**src/rtl/hazard_controller_pkg.sv**
```systemverilog
// Shared encodings for the pipeline hazard controller: FSM states, forward
// selects and the result-source code that marks a load.
package hazard_controller_pkg;

    typedef enum logic [1:0] {
        RUN      = 2'd0,
        MEM_WAIT = 2'd1,
        ERROR    = 2'd2
    } hc_state_t;

    localparam logic [1:0] FWD_RF = 2'b00;
    localparam logic [1:0] FWD_W  = 2'b01;
    localparam logic [1:0] FWD_M  = 2'b10;

    localparam logic [1:0] RESULT_SRC_LOAD = 2'b01;

    // x0 is hard-wired to zero, so it never creates a dependency.
    function automatic logic reg_match(input logic [4:0] rd, input logic [4:0] rs);
        return (rd != 5'd0) && (rd == rs);
    endfunction

endpackage

```
**src/rtl/hazard_controller_if.sv**
```systemverilog
// Pipeline-side register/control bundle seen by the hazard controller.
// master = pipeline datapath, slave = hazard controller.
interface hazard_controller_if;
    import hazard_controller_pkg::*;

    logic [4:0] RS1D, RS2D;
    logic [4:0] RS1E, RS2E, RDE;
    logic [1:0] resultSrcE;
    logic       PCSrcE;
    logic [4:0] RDM, RDW;
    logic       regWriteM, regWriteW;
    logic       memReqM, memReadyM;

    logic       stallF, stallD, stallE, stallM, stallW;
    logic       flushD, flushE;
    logic [1:0] forwardAE, forwardBE;
    logic       memErr;
    hc_state_t  state;

    modport master (
        output RS1D, RS2D, RS1E, RS2E, RDE, resultSrcE, PCSrcE,
               RDM, RDW, regWriteM, regWriteW, memReqM, memReadyM,
        input  stallF, stallD, stallE, stallM, stallW, flushD, flushE,
               forwardAE, forwardBE, memErr, state
    );

    modport slave (
        input  RS1D, RS2D, RS1E, RS2E, RDE, resultSrcE, PCSrcE,
               RDM, RDW, regWriteM, regWriteW, memReqM, memReadyM,
        output stallF, stallD, stallE, stallM, stallW, flushD, flushE,
               forwardAE, forwardBE, memErr, state
    );

endinterface

```
**src/rtl/hazard_controller_forward_unit.sv**
```systemverilog
// Combinational ALU operand forward select for one Execute source register.
// Memory-stage result has priority over Writeback.
module forward_unit
    import hazard_controller_pkg::*;
(
    input  logic [4:0] rs,
    input  logic [4:0] rd_m,
    input  logic       reg_write_m,
    input  logic [4:0] rd_w,
    input  logic       reg_write_w,
    output logic [1:0] fwd
);

    always_comb begin
        fwd = FWD_RF;
        if (reg_write_m && reg_match(rd_m, rs)) begin
            fwd = FWD_M;
        end else if (reg_write_w && reg_match(rd_w, rs)) begin
            fwd = FWD_W;
        end
    end

endmodule

```
**src/rtl/hazard_controller.sv**
```systemverilog
// 5-stage pipeline hazard unit: forwarding, load-use bubbles, redirects and a
// memory-wait freeze with timeout watchdog. HAZARD_PERF_CNT_EN adds perf counters.
module hazard_controller
    import hazard_controller_pkg::*;
#(
    parameter int MEM_TIMEOUT = 64,
    parameter int CNT_W       = 16
) (
    input  logic                clk,
    input  logic                rst_n,
    hazard_controller_if.slave  hz
`ifdef HAZARD_PERF_CNT_EN
    ,
    output logic [31:0]         stallCycles,
    output logic [31:0]         flushEvents,
    output logic [31:0]         memWaitCycles
`endif
);

    hc_state_t        state_q, state_d;
    logic [CNT_W-1:0] wait_cnt_q, wait_cnt_d;
    logic             mem_err_q, mem_err_d;

    logic       load_use;
    logic       timeout;
    logic       run_rules;
    logic       stall_all;
    logic       redirect;
    logic       bubble;
    logic [1:0] fwd_a, fwd_b;

    forward_unit u_fwd_a (
        .rs          (hz.RS1E),
        .rd_m        (hz.RDM),
        .reg_write_m (hz.regWriteM),
        .rd_w        (hz.RDW),
        .reg_write_w (hz.regWriteW),
        .fwd         (fwd_a)
    );

    forward_unit u_fwd_b (
        .rs          (hz.RS2E),
        .rd_m        (hz.RDM),
        .reg_write_m (hz.regWriteM),
        .rd_w        (hz.RDW),
        .reg_write_w (hz.regWriteW),
        .fwd         (fwd_b)
    );

    assign load_use = (hz.resultSrcE == RESULT_SRC_LOAD) &&
                      (reg_match(hz.RDE, hz.RS1D) || reg_match(hz.RDE, hz.RS2D));
    assign timeout  = (wait_cnt_q == CNT_W'(MEM_TIMEOUT));

    always_ff @(posedge clk or negedge rst_n) begin
        if (!rst_n) begin
            state_q    <= RUN;
            wait_cnt_q <= '0;
            mem_err_q  <= 1'b0;
        end else begin
            state_q    <= state_d;
            wait_cnt_q <= wait_cnt_d;
            mem_err_q  <= mem_err_d;
        end
    end

    // run_rules: the cycle behaves as RUN for redirect/bubble purposes,
    // including the cycle memory completes out of MEM_WAIT.
    always_comb begin
        state_d    = state_q;
        wait_cnt_d = wait_cnt_q;
        mem_err_d  = mem_err_q;
        stall_all  = 1'b0;
        run_rules  = 1'b0;
        case (state_q)
            RUN: begin
                if (hz.memReqM && !hz.memReadyM) begin
                    state_d    = MEM_WAIT;
                    wait_cnt_d = CNT_W'(1);
                    stall_all  = 1'b1;
                end else begin
                    run_rules = 1'b1;
                end
            end
            MEM_WAIT: begin
                if (hz.memReadyM) begin
                    state_d    = RUN;
                    wait_cnt_d = '0;
                    run_rules  = 1'b1;
                end else if (timeout) begin
                    state_d   = ERROR;
                    mem_err_d = 1'b1;
                    stall_all = 1'b1;
                end else begin
                    wait_cnt_d = wait_cnt_q + CNT_W'(1);
                    stall_all  = 1'b1;
                end
            end
            ERROR: begin
                mem_err_d = 1'b1;
                stall_all = 1'b1;
            end
            default: begin
                state_d = RUN;
            end
        endcase
    end

    assign redirect = run_rules && hz.PCSrcE;
    assign bubble   = run_rules && !hz.PCSrcE && load_use;

    // Reset drives clears into both registers so they come up as bubbles.
    always_comb begin
        hz.stallF    = 1'b0;
        hz.stallD    = 1'b0;
        hz.stallE    = 1'b0;
        hz.stallM    = 1'b0;
        hz.stallW    = 1'b0;
        hz.flushD    = 1'b1;
        hz.flushE    = 1'b1;
        hz.forwardAE = FWD_RF;
        hz.forwardBE = FWD_RF;
        if (rst_n) begin
            hz.stallF    = stall_all || bubble;
            hz.stallD    = stall_all || bubble;
            hz.stallE    = stall_all;
            hz.stallM    = stall_all;
            hz.stallW    = stall_all;
            hz.flushD    = redirect;
            hz.flushE    = redirect || bubble;
            hz.forwardAE = fwd_a;
            hz.forwardBE = fwd_b;
        end
    end

    assign hz.memErr = mem_err_q;
    assign hz.state  = state_q;

`ifdef HAZARD_PERF_CNT_EN
    always_ff @(posedge clk or negedge rst_n) begin
        if (!rst_n) begin
            stallCycles   <= '0;
            flushEvents   <= '0;
            memWaitCycles <= '0;
        end else begin
            if (bubble && (stallCycles != '1)) begin
                stallCycles <= stallCycles + 32'd1;
            end
            if (redirect && (flushEvents != '1)) begin
                flushEvents <= flushEvents + 32'd1;
            end
            if (stall_all && (memWaitCycles != '1)) begin
                memWaitCycles <= memWaitCycles + 32'd1;
            end
        end
    end
`endif

endmodule

```
**src/flat_wrapper.sv**
```systemverilog
// flat-port wrapper written by rule: the top's interface ports become plain ports
module hazard_controller_flat import hazard_controller_pkg::*;
#(
    parameter int MEM_TIMEOUT = 64,
    parameter int CNT_W       = 16
)
  (clk, rst_n, hz_RS1D, hz_RS2D, hz_RS1E, hz_RS2E, hz_RDE, hz_resultSrcE, hz_PCSrcE, hz_RDM, hz_RDW, hz_regWriteM, hz_regWriteW, hz_memReqM, hz_memReadyM, hz_stallF, hz_stallD, hz_stallE, hz_stallM, hz_stallW, hz_flushD, hz_flushE, hz_forwardAE, hz_forwardBE, hz_memErr, hz_state);
  hazard_controller_if hz_i ();
  input  logic clk;
  input  logic rst_n;
  input wire logic [$bits(hz_i.RS1D)-1:0] hz_RS1D;
  input wire logic [$bits(hz_i.RS2D)-1:0] hz_RS2D;
  input wire logic [$bits(hz_i.RS1E)-1:0] hz_RS1E;
  input wire logic [$bits(hz_i.RS2E)-1:0] hz_RS2E;
  input wire logic [$bits(hz_i.RDE)-1:0] hz_RDE;
  input wire logic [$bits(hz_i.resultSrcE)-1:0] hz_resultSrcE;
  input wire logic [$bits(hz_i.PCSrcE)-1:0] hz_PCSrcE;
  input wire logic [$bits(hz_i.RDM)-1:0] hz_RDM;
  input wire logic [$bits(hz_i.RDW)-1:0] hz_RDW;
  input wire logic [$bits(hz_i.regWriteM)-1:0] hz_regWriteM;
  input wire logic [$bits(hz_i.regWriteW)-1:0] hz_regWriteW;
  input wire logic [$bits(hz_i.memReqM)-1:0] hz_memReqM;
  input wire logic [$bits(hz_i.memReadyM)-1:0] hz_memReadyM;
  output wire logic [$bits(hz_i.stallF)-1:0] hz_stallF;
  output wire logic [$bits(hz_i.stallD)-1:0] hz_stallD;
  output wire logic [$bits(hz_i.stallE)-1:0] hz_stallE;
  output wire logic [$bits(hz_i.stallM)-1:0] hz_stallM;
  output wire logic [$bits(hz_i.stallW)-1:0] hz_stallW;
  output wire logic [$bits(hz_i.flushD)-1:0] hz_flushD;
  output wire logic [$bits(hz_i.flushE)-1:0] hz_flushE;
  output wire logic [$bits(hz_i.forwardAE)-1:0] hz_forwardAE;
  output wire logic [$bits(hz_i.forwardBE)-1:0] hz_forwardBE;
  output wire logic [$bits(hz_i.memErr)-1:0] hz_memErr;
  output wire logic [$bits(hz_i.state)-1:0] hz_state;
  assign hz_i.RS1D = hz_RS1D;
  assign hz_i.RS2D = hz_RS2D;
  assign hz_i.RS1E = hz_RS1E;
  assign hz_i.RS2E = hz_RS2E;
  assign hz_i.RDE = hz_RDE;
  assign hz_i.resultSrcE = hz_resultSrcE;
  assign hz_i.PCSrcE = hz_PCSrcE;
  assign hz_i.RDM = hz_RDM;
  assign hz_i.RDW = hz_RDW;
  assign hz_i.regWriteM = hz_regWriteM;
  assign hz_i.regWriteW = hz_regWriteW;
  assign hz_i.memReqM = hz_memReqM;
  assign hz_i.memReadyM = hz_memReadyM;
  assign hz_stallF = hz_i.stallF;
  assign hz_stallD = hz_i.stallD;
  assign hz_stallE = hz_i.stallE;
  assign hz_stallM = hz_i.stallM;
  assign hz_stallW = hz_i.stallW;
  assign hz_flushD = hz_i.flushD;
  assign hz_flushE = hz_i.flushE;
  assign hz_forwardAE = hz_i.forwardAE;
  assign hz_forwardBE = hz_i.forwardBE;
  assign hz_memErr = hz_i.memErr;
  assign hz_state = hz_i.state;
  hazard_controller #(.MEM_TIMEOUT(MEM_TIMEOUT), .CNT_W(CNT_W)) u_core (.clk(clk), .rst_n(rst_n), .hz(hz_i));
endmodule
```
**config.mk**
```make
export PLATFORM = asap7
export DESIGN_NAME = hazard_controller_flat
export DESIGN_NICKNAME = d
export VERILOG_FILES = /design/src/rtl/hazard_controller_pkg.sv /design/src/rtl/hazard_controller_if.sv /design/src/rtl/hazard_controller_forward_unit.sv /design/src/rtl/hazard_controller.sv /design/src/flat_wrapper.sv
export SDC_FILE = /design/constraint.sdc
export NUM_CORES = 1
export LEC_CHECK = 0
export BUFFER_PORTS_ARGS = -buffer_cell BUFx2_ASAP7_75t_R
export CORE_MARGIN = 1
export CORE_UTILIZATION = 30
export CORNER = BC
export CTS_CLUSTER_SIZE = 16
export DETAILED_ROUTE_END_ITERATION = 8
export PLACE_DENSITY_LB_ADDON = 0.2
export SYNTH_ARGS = -nofsm -noshare
export SYNTH_HDL_FRONTEND = slang
export SYNTH_SLANG_ARGS = --single-unit
```
**constraint.sdc**
```tcl
# times in ps, capacitances in fF
create_clock -name clk -period 777 [get_ports clk]
set_input_delay 233.1 -clock clk [delete_from_list [all_inputs] [get_ports clk]]
set_output_delay 233.1 -clock clk [all_outputs]
set_load 2 [all_outputs]
```
==> summary by stage, run 1 <==
Global routing
Summed over all layers, the global routing overflow is 0. The number of global-route vias before repair was 1930. In the global route stage, overall resource usage came out at 0.0548. The wire length of the first global-routing pass is 858 um. The pin count of the biggest net entering global routing is 25.

Floorplanning
In this run the standard cell core region covers 76.5 sq um. The x dimension of the die is 10.9 um. The die is about 11 um tall. The row count is 32.

The initial core utilization is 0.313. The boundary pin count is 58. The floorplan step defined a die boundary enclosing 119 sq um.

STA
The worst setup skew after layout is 3.51 ps. The worst pin sits at a relative slew slack of 0.748. The measured slew at the worst slew-check pin is 80.6 ps. Final hold analysis gives a worst-case slack of 49.2 ps. The final worst setup slack is 170 ps. The total negative setup slack is 0 ps. Setup repair after global routing left no endpoint under its margin.

Of the available clock period, the critical path in the final layout requires 0.781. The number of hold violations in the final report was 0. Setup violations remaining at the end of the flow were counted as 0. The number of pins exceeding their max-slew limit in the final report is 0.

The shortest clock period the worst path allows after layout is 607 ps. For this run, the top clock speed supported by timing is 1650 MHz.

Detailed routing
The total length of routed wires is approximately 530 um. The count of nets left with antenna violations once routing finished came out at 0. In the routed design, unresolved DRC markers number 0.

The number of vias after detailed routing is 1861. After detailed routing, the number of vias per cell comes to 6.22. The detailed-router iteration count before antenna repair is 4. The number of DRC violations after detailed-routing iteration 0 is 31. The detailed-route wire length per cell is 1.76 um.

Power
The power consumption is 98.6 uW. VDD sags by at most 0.000805 V. In this run the static leakage power is about 17 nW.

The power density over the cells is 3240 nW/um^2.

Clock network
The total setup buffers inserted after CTS is 0. The maximum clock path buffer count is 2. The clock insertion delay at the later pin of the skew report is 36 ps. CTS built an H-tree with a depth of 1.

The number of buffers inserted during clock tree synthesis is 3. Hold repair after CTS inserted 0 buffers. After clock tree synthesis, the clock-pin slew on the worst setup and hold paths is 28 ps. The master cell of the clock root buffer is BUFx2. The post-cts resize count is 0. TritonCTS built the clock tree. The number of clock sinks is 19.

Setup path
Along the worst path, the maximum fanout reaches 3. The worst setup path is captured at a primary output. The arrival time of data at the critical path endpoint is roughly 370 ps. The worst setup path is launched from an input port. The critical path class is input port to primary output.

For the worst setup path, the data required time is 544 ps.

Cells and area
The area occupied by registers is 7.20 sq um. The number of diodes added for antenna fixing is 0. The number of nets in the final layout is 280. In the final layout, the share of cells above drive strength 1 is 0.515. The synthesis-to-finish area growth is 27.3%. The top cell types in the final layout, fill and taps aside, are 60 x BUFx2, 20 x XNOR2x2, 19 x DFFASRHQNx1, 19 x TIEHIx1, 12 x XOR2x2. After filler insertion, the fill cell instance count of the layout stands at roughly 420. The post-route non-filler standard cell count is 299. The library cell used most frequently in the layout, excluding fill and tap cells, is BUFx2.

The multi-input logic area is ~16 sq um.

Job
Across the run, the number of max-cap violations was 0.

Synthesis
The synthesized area divided by synthesized cell count is ~0.15 sq um. The number of warning messages in the yosys log is 1. The netlist uses 32 different library cells. The count of state elements after synthesis is 19.

Of the synthesized area, sequential elements account for 0.301. Summing every instance area after synthesis gives 23.9 sq um. Synthesis produced 163 cells.

Run status
The run finished with clean final reports.

Place
The detailed placer's ending HPWL is 431 um. The final estimated routing congestion in global placement is 0.525. The post-place setup slack is 170 ps. Buffers placed on the I/O ports in this run total 57. Counting tap cells, the placed design contains a total of between 200 and 300 instances.

Hold path
The class of the tightest hold or removal check is register to register.
==> cell type report <==
| type | instances | share of cell area |
|---|---|---|
| Multi-Input combinational cell | 127 | 0.516 |
| Sequential cell | 19 | 0.236 |
| Timing Repair Buffer | 57 | 0.136 |
| Tap cell | 64 | 0.0613 |
| Tie cell | 19 | 0.0273 |
| Inverter | 9 | 0.0129 |
| Clock buffer | 3 | 0.00718 |
| Clock inverter | 1 | 0.00287 |
==> worst paths after layout <==
| path | from | to | slack (ps) | depth (start not counted) |
|---|---|---|---|---|
| worst max-delay path | hz_RDE[2] | hz_stallF | 170 | 7 |
| worst min-delay path | u_core.hz.memErr | u_core.hz.memErr | 49 | 2 |
| worst max register to register | u_core.wait_cnt_q[2] | u_core.wait_cnt_q[14] | 542 | 5 |
| worst min register to register | u_core.hz.memErr | u_core.hz.memErr | 49 | 2 |
| max in group asynchronous | rst_n | u_core.wait_cnt_q[9] | 554 | 1 |
| min in group asynchronous | rst_n | u_core.wait_cnt_q[2] | 205 | 1 |
==> worst max-delay path, cell delays in order <==
cell and delay [ps]:
BUFx2 14, XOR2x2 19, OR5x1 33, NAND2x1 10, AND5x1 31, AO21x1 17
BUFx2 16
==> synth_stat cells <==
master       count  share of area
AND3x1           8          0.029
AO21x1           6          0.022
OR2x2            3          0.011
OR2x4            1         0.0049
NAND2x1          4          0.015
OAI21x1         10          0.049
AND2x4           1         0.0061
OR4x1            8          0.034
TIEHIx1          1         0.0018
XNOR2x2         20           0.13
AND3x2           2         0.0085
AO211x2          1         0.0098
INVx1            9          0.016
BUFx2            6          0.018
AND5x2           2          0.024
OR5x1            7          0.034
AOI211x1         3          0.022
OA21x2           3          0.013
BUFx6f           1         0.0061
OA211x2          9          0.044
AND5x1           4          0.020
NOR2x1           3          0.011
AND4x2           2         0.0098
NOR3x1           1         0.0067
AND2x2           3          0.011
DFFASRHQNx1     19           0.30
XOR2x2          12          0.080
AO32x1           1         0.0049
AND4x1           5          0.021
AOI21x1          1         0.0049
OR3x1            6          0.022
OR4x2            1         0.0049
==> cells by family after synthesis <==
logic type | count (synthesis) | synth area share
XOR/XNOR | 32 | 0.215
flip-flops | 19 | 0.301
AO/OA/AOI/OAI | 34 | 0.169
other | 1 | 0.00183
AND/OR/NAND/NOR | 61 | 0.273
buffers and inverters | 16 | 0.0408
==> power by group <==
group / internal (mW) / switching (mW) / total (mW)
clock network: 0.00613 / 0.0131 / 0.0192
logic: 0.0252 / 0.0221 / 0.0473
registers: 0.0266 / 0.00554 / 0.0321
==> layer usage <==
layer / global-route usage / wire [um]
M7: 0 / 0
M6: 0 / 0
M5: 0.0293 / 46
M4: 0.0169 / 35
M3: 0.105 / 241
M2: 0.117 / 203
==> state kept, by name, indices dropped and copies added (netlist names) <==
| signal | cells |
|---|---|
| u_core.hz.state | 2 |
| u_core.hz.memErr | 1 |
| u_core.wait_cnt_q | 16 |
==> through the flow <==
stage,util,instance area [sq um]
5_1_grt,0.398,30.5
4_1_cts,0.398,30.5
3_3_place_gp,0.394,30.2
3_5_place_dp,0.394,30.2
6_report,0.398,30.5
2_1_floorplan,-,24.7
Power figures use the tool's default switching activity.
==> run 2, diff against run 1 <==
- ABC_AREA: not set -> 1
- clock period: 777 -> 510 ps (I/O delays scaled with it)
==> run 2 against run 1 <==
Synthesized cell count rose by 33%. Final cell count increased by 20%. Non-clock buffer count unchanged. Register-to-register slack worse by 250 ps. Count of clock-buffer cells in the layout increased by 1. Synthesized area grew 19%. Routed wire length rose by 5.5%. Total power rose by 73%. Worst setup slack worse by 92 ps. Flip-flop and latch count is the same. Critical endpoint is now hz_forwardAE[0].
==> summary by stage, run 2 <==
Run status
The flow ran to the end, and the final reports show no timing, DRC or antenna violations.

Synthesis
By count the netlist is led by 27 x INVx1, 22 x OAI21x1, 21 x XNOR2x2. The number of warning messages in the yosys log is 1 (unchanged). The share of the synthesized area in the top cell type was 0.254 (-0.0474).

The largest total area in the synthesized netlist belongs to DFFASRHQNx1. The part of the Yosys area used for sequential elements is 0.254 (-0.0474). The proportion of synthesized flip-flops having asynchronous set or reset is 1.00 (unchanged). After synthesis, the largest family of logic cells by area is simple AND/OR/NAND/NOR gates. The adder-cell share of the synthesized area is 0 (unchanged). The compound-gate portion of the synthesized area came to 0.220 (+0.0514). The summed instance area of the synthesized netlist is 28.4 sq um (+19%). The distinct cell type count after synthesis came to 34 (+6.3%). The most common flop cell mapped by yosys is DFFASRHQNx1. The library cell with the highest instance count after synthesis is INVx1. The share of the synthesized netlist area taken by xor and xnor gates is 0.164 (-0.0507). Sorting the synthesized cells by area gives the leading types as DFFASRHQNx1 25%, XNOR2x2 12%, OAI21x1 9.0%, NOR2x1 5.2%, NAND2x1 4.6%. The number of instances in the synthesized netlist is 217 (+33%). The count of state elements after synthesis is 19 (unchanged).

The fraction of the mapped netlist area in simple logic gates is 0.284 (+0.0114). The synthesized area divided by synthesized cell count is 0.131 sq um (-11%).

Power
The part of the power in the clock network is 0.234 (+0.039). The standby leakage power is 18.9 nW (+10%). The fraction of power consumed by sequential logic is 0.278 (-0.048). The internal cell power is 101 uW (+75%). The maximum vdd drop is 0.00152 V (+88%). The share of total power in combinational logic is 0.487 (+0.008).

The power density over the cells came to 4850 nW/um^2 (+50%). The proportion of total power due to net switching came to 0.407 (-0.00544). The power consumption is 171 uW (+73%). The switching component of the power came to 69.6 uW (+71%).

Setup path
The critical path goes through BUFx2 > OA211x2 > AND4x1 > NAND2x1 > NOR2x1 > BUFx2. The kind of cell with the highest combined delay along the critical path is buffers and inverters. The critical path's largest stage delay came to 46 ps (+12 ps). The largest fanout on the critical path is 24 (+21).

The critical path class is input port to primary output. For this design, the slowest cell found on the critical path is OA211x2. The data required time of the worst path was 357 ps (-187 ps). The category of the worst setup path capture point is a primary output.

In this design, the critical path's most frequently occurring cell is BUFx2. The worst path buffer plus inverter count was 2 (unchanged). The worst setup path is launched from an input port.

The arrival time of data at the critical path endpoint is 278 ps (-95 ps).

Detailed routing
The total length of routed wires came to 556 um (+5.5%). The number of DRC violations after detailed-routing iteration 0 is 44 (+42%). The detailed-router iteration count before antenna repair is 2 (-2). The remaining number of nets flagged by the antenna check after routing is 0 (unchanged). The DRC violations left is 0 (unchanged). The via density per instance is 5.73 (-7.9%). The number of vias after detailed routing was 2064 (+11%). The detailed-route wire length per cell is 1.54 um (-12%).

STA
The number of hold violations in the final report is 0 (unchanged). The measured slew at the worst slew-check pin was 98.6 ps (+17.9 ps). Setup repair after global routing left no endpoint under its margin. The count of final setup violators is 0 (unchanged).

For this run, the top clock speed supported by timing is 2320 MHz. The worst setup skew after layout was 3.57 ps (+0.0524 ps). The total negative setup slack is 0 ps (unchanged). The final worst setup slack is 78.5 ps (-91.8 ps). In the finished design, the share of the clock period the worst path needs comes to 0.846. The relative max-transition margin came to 0.692 (-0.0561). The number of pins exceeding their max-slew limit in the final report is 0 (unchanged). After layout, the minimum clock period comes to 431 ps. The worst hold slack is 41.4 ps (-7.84 ps).

Floorplanning
The placeable core area was 91.3 sq um (+19%). The boundary pin count is 58 (unchanged). The initial core utilization came to 0.311 (-0.00176). The full die area is 138 sq um (+15%). The die outline height is 11.7 um (+7.3%). The row count is 35 (+9.4%). The x dimension of the die is 11.7 um (+7.3%).

Global routing
The wire length of the first global-routing pass is 918 um (+7.0%). The total overflow reported by the global router is 0 (unchanged). The total global routing track utilization is 0.0504 (-0.00440).

The pin count of the biggest net entering global routing was 25 (unchanged). The number of global-route vias before repair came to 2020 (+4.7%).

Clock network
The total setup buffers inserted after CTS was 0 (unchanged). The number of buffers inserted during clock tree synthesis was 3 (unchanged). The clock insertion delay at the later pin of the skew report is 35 ps (about the same). TritonCTS built the clock tree. The number of clock sinks is 19 (unchanged). The maximum clock path buffer count is 2 (unchanged).

The clock slew seen by the registers of the worst setup and hold paths was 27 ps (about the same). The post-cts resize count is 0 (unchanged). The maximum level of the CTS H-tree was 1 (unchanged). The number of hold-repair buffers added at the cts stage came to 0 (unchanged). The tree is rooted in a BUFx2.

Cells and area
The multi-input logic area is 19.0 sq um (+21%). The area occupied by registers is 7.20 sq um (unchanged). Leaving out fill and tap cells, the most frequent cells in the layout are 60 x BUFx2, 27 x INVx1, 22 x OAI21x1. u_core.wait_cnt_q holds more flip-flops than any other register. The number of nets in the final layout came to 335 (+20%).

The fill cell total of the finished layout was 475 (+14%). The final standard cell utilization of the core is 0.385 (-0.0129). The number of flip-flops under the largest register name was 16 (unchanged). The leading cell type in the layout, fill and taps excluded is BUFx2.

From synthesis to final layout, the design area changed by 23.9%. The post-route non-filler standard cell count was 360 (+20%). The fraction of final layout cells with drive strength greater than 1 is 0.417 (-0.0977).

The cell area after layout is 35.2 sq um (+16%). The number of diodes added for antenna fixing is 0 (unchanged).

Place
The post-place setup slack was 75.2 ps (-94.8 ps). The number of input and output port buffers inserted was 57 (unchanged). The final estimated routing congestion in global placement is 0.508 (-3.3%). The total placed cells including tap cells came to 356 (+21%).

The instance area at placement is 34.7 sq um (+15%). The detailed placer's ending HPWL was 450 um (+4.5%).

Hold path
The class of the tightest hold or removal check is register to register.

Job
The reported max-cap violation count was 0 (unchanged).
-- run 2: cell count changes after synthesis, sizes merged, moves of 7 or more --
| cell | before | now |
|---|---|---|
| OAI21 | 10 | 22 |
| OA211 | 9 | 2 |
| OR5 | 7 | 0 |
| NAND2 | 4 | 19 |
| NOR2 | 3 | 21 |
| AO21 | 6 | 13 |
| INV | 9 | 31 |
-- run 2: worst paths after layout --
kind	from	endpoint	slack, ps	cells after the start
min in group asynchronous	rst_n	u_core.hz.state[1]	126	1
worst max register to register	u_core.hz.state[1]	u_core.wait_cnt_q[0]	290	4
max in group asynchronous	rst_n	u_core.wait_cnt_q[9]	367	1
worst min-delay path	u_core.wait_cnt_q[8]	u_core.wait_cnt_q[8]	41	1
worst min register to register	u_core.wait_cnt_q[8]	u_core.wait_cnt_q[8]	41	1
worst max-delay path	rst_n	hz_forwardAE[0]	79	6
-- run 2: cells by family (layout without fill, tap and decap cells) --
logic type      count (synthesis)  count (layout)
flops                          19              19
compound gates                 56              56
xor+xnor                       29              29
other cells                     1              19
simple gates                   75              75
buf+inv                        37              92
-- run 2: layout make-up --
class	count	area share
timing repair buffer	57	0.118
tap	70	0.0580
multi-input combinational	160	0.540
sequential	19	0.205
clock buffer	4	0.0128
tie	19	0.0236
inverter	31	0.0431
-- run 2: power by group through the flow --
stage                     clock, mW  sequential (mW)  combinational, mW
after global routing         0.0431           0.0481             0.0870
after CTS                    0.0408           0.0476             0.0838
after detailed placement          0           0.0488             0.0836
final                        0.0400           0.0475             0.0832
after global placement            0           0.0488             0.0835
after floorplan                   0           0.0481             0.0656
-- run 2: routing by layer --
metal / GRT usage / share of wire / wire (um) / vias to the layer above
M1: - / - / - / 842
M5: 0.0158 / 0.032 / 18 / 2
M4: 0.0144 / 0.092 / 51 / 19
M2: 0.123 / 0.44 / 243 / 1103
M3: 0.0934 / 0.44 / 242 / 98
M7: 0 / 0 / 0 / -
M6: 0 / 0 / 0 / 0
==> run 3, diff against run 2 <==
- clock period: 510 -> 400 ps (I/O delays scaled with it)
==> run 3 against run 2 <==
Register-to-register slack got worse by 110 ps. Via count decreased by 1.6%. Sequential share of layout area decreased by 0.051 points. Worst setup slack got worse by 39 ps. Clock skew decreased by 0.95 ps. Die area unchanged. Routed wire length decreased by 0.72%. Sequential power increased by 27%. Utilization increased by 0.096 points. Non-clock buffer count increased by 1. Clock power increased by 26%.
==> summary by stage, run 3 (same netlist as run 2, synthesis figures left out) <==
STA
The smallest clock period supported by the final layout is computed as about 360 ps. The worst setup skew after layout was 2.62 ps (-0.949 ps). The final worst setup slack was 39.1 ps (-39.5 ps).

The fmax is 2770 MHz. The measured slew at the worst slew-check pin is 97.4 ps (-1.19 ps). The worst hold slack is 40.2 ps (-1.16 ps). Setup repair after global routing left no endpoint under its margin. The ratio of final minimum period to clock period is 0.902.

The count of final setup violators came to 0 (unchanged). The number of pins exceeding their max-slew limit in the final report is 0 (unchanged). The total negative setup slack is 0 ps (unchanged). The relative max-transition margin is 0.696 (+0.00373). The number of hold violations in the final report came to 0 (unchanged).

Cells and area
The area occupied by registers is 7.20 sq um (unchanged). The number of flip-flops under the largest register name came to 16 (unchanged). The cell area after layout is 35.3 sq um (+0.25%). The number of diodes added for antenna fixing was 0 (unchanged). The number of nets in the final layout is 336 (+0.30%).

The multi-input logic area is 19.0 sq um (unchanged). The area growth from synthesis to layout is 24.2%. The leading cell type in the layout, fill and taps excluded is BUFx2. The final standard cell utilization of the core was 0.386 (+0.000957). The post-route non-filler standard cell count was 361 (+0.28%). The fraction of final layout cells with drive strength greater than 1 is 0.419 (+0.00200). Counting flops per register, the top entry is u_core.wait_cnt_q. The fill cell total of the finished layout is 479 (+0.84%).

The top cell types in the final layout, fill and taps aside, are 60 x BUFx2, 27 x INVx1, 22 x OAI21x1.

Global routing
The M2 demand-to-capacity share in global routing is 0.122 (-0.000856). The total global routing track utilization came to 0.0510 (+0.000644). The pin count of the biggest net entering global routing was 21 (-16%). The number of global-route vias before repair came to 2034 (+0.69%).

The most used routing layer is M2. The M4 demand-to-capacity share in global routing is 0.0179 (+0.00353). The M3 capacity usage during global routing is 0.0983 (+0.00495). The total overflow reported by the global router was 0 (unchanged). The wire length of the first global-routing pass is 940 um (+2.4%).

Hold path
The class of the tightest hold or removal check is register to register. The number of instances on the worst hold path is 1 (unchanged). The endpoint of the worst hold path is u_core.wait_cnt_q[8].

In this run the most critical hold path is launched from u_core.wait_cnt_q[8].

Floorplanning
The x dimension of the die is 11.7 um (unchanged). The boundary pin count came to 58 (unchanged). The row count is 35 (unchanged).

The initial core utilization is 0.311 (unchanged). The placeable core area is 91.3 sq um (unchanged). The full die area is 138 sq um (unchanged). The die outline height is 11.7 um (unchanged).

Detailed routing
The number of vias after detailed routing is 2031 (-1.6%). The remaining number of nets flagged by the antenna check after routing came to 0 (unchanged). The number of DRC violations after detailed-routing iteration 0 was 34 (-23%). The DRC violations left is 0 (unchanged). The detailed-route wire length per cell is 1.53 um (-0.99%). The via density per instance is 5.63 (-1.9%). The detailed-router iteration count before antenna repair was 3 (+1). The total length of routed wires is 552 um (-0.72%).

Place
The number of input and output port buffers inserted is 57 (unchanged). The detailed placer's ending HPWL is 455 um (+1.1%). The instance area at placement was 34.8 sq um (+0.25%). The post-place setup slack is 38.5 ps (-36.7 ps). The final estimated routing congestion in global placement is 0.512 (+0.79%).

The total placed cells including tap cells was 357 (+0.28%).

Clock network
The total setup buffers inserted after CTS is 0 (unchanged). The maximum level of the CTS H-tree is 1 (unchanged). The maximum clock path buffer count was 2 (unchanged). The number of clock sinks came to 19 (unchanged). The TritonCTS clock tree is built. The number of buffers inserted during clock tree synthesis was 3 (unchanged). The clock insertion delay at the later pin of the skew report came to 34 ps (about the same).

The post-cts resize count is 0 (unchanged). The number of hold-repair buffers added at the cts stage is 0 (unchanged). The clock slew seen by the registers of the worst setup and hold paths is 25 ps (-2 ps). CTS placed an instance of BUFx2 at the clock tree root.

Power
The power density over the cells is 6160 nW/um^2 (+27%). The standby leakage power is 19.0 nW (+0.35%). The power consumption is 217 uW (+27%).

The maximum vdd drop is 0.00225 V (+48%).

Setup path
The worst setup path is captured at a primary output. The arrival time of data at the critical path endpoint is 241 ps (-38 ps). The endpoint of the worst register-to-register path is u_core.wait_cnt_q[0]. The critical path in this run is classified as input port to primary output.

The worst reg2reg path depth is 4 (unchanged). The data required time of the worst path is 280 ps (-77 ps). The register-to-register path setup slack came to 178 ps (-112 ps). The largest fanout on the critical path is 5 (-79%). The start of the worst register-to-register path is u_core.hz.state[1]. The kind of start point of the critical path is an input port.

Job
The reported max-cap violation count is 0 (unchanged).

Run status
The flow ran to the end, and the final reports show no timing, DRC or antenna violations.
## run 3: cell count changes in the layout (fill, tap and decap cells not counted), sizes merged
cell  delta
BUF      +1
## run 3: how the worst max path moves through the flow
stage	from	endpoint	slack (ps)	cells past startpoint
2_1_floorplan	hz_memReadyM	hz_stallF	57	7
3_3_place_gp	hz_memReadyM	hz_stallF	40	8
3_5_place_dp	hz_memReadyM	hz_stallD	38	8
4_1_cts	hz_memReadyM	hz_stallD	38	8
5_1_grt	hz_memReadyM	hz_stallF	33	8
6_report	hz_memReadyM	hz_stallD	39	8
## run 3: area by class of cell
cell class                 count  share of cell area
multi-input combinational    160               0.538
sequential                    19               0.204
timing repair buffer          58               0.120
tap                           70              0.0579
inverter                      31              0.0430
tie                           19              0.0236
clock buffer                   4              0.0128
## run 3: worst max-delay path: stages
cell,delay (ps)
BUFx2,14
INVx1,14
AO21x2,26
OA21x2,16
NOR2x1,9
OAI21x1,12
AOI21x1,11
BUFx2,17
## run 3: layer usage
metal / routed length, um / vias up
M1: - / 844
M5: 13 / 0
M6: 0 / 0
M2: 250 / 1087
M4: 46 / 16
M3: 242 / 84
M7: 0 / -
## run 3: where the power goes
group | internal, mW | switching [mW]
clock network | 0.0271 | 0.0232
logic | 0.0514 | 0.0551
registers | 0.0508 | 0.00961
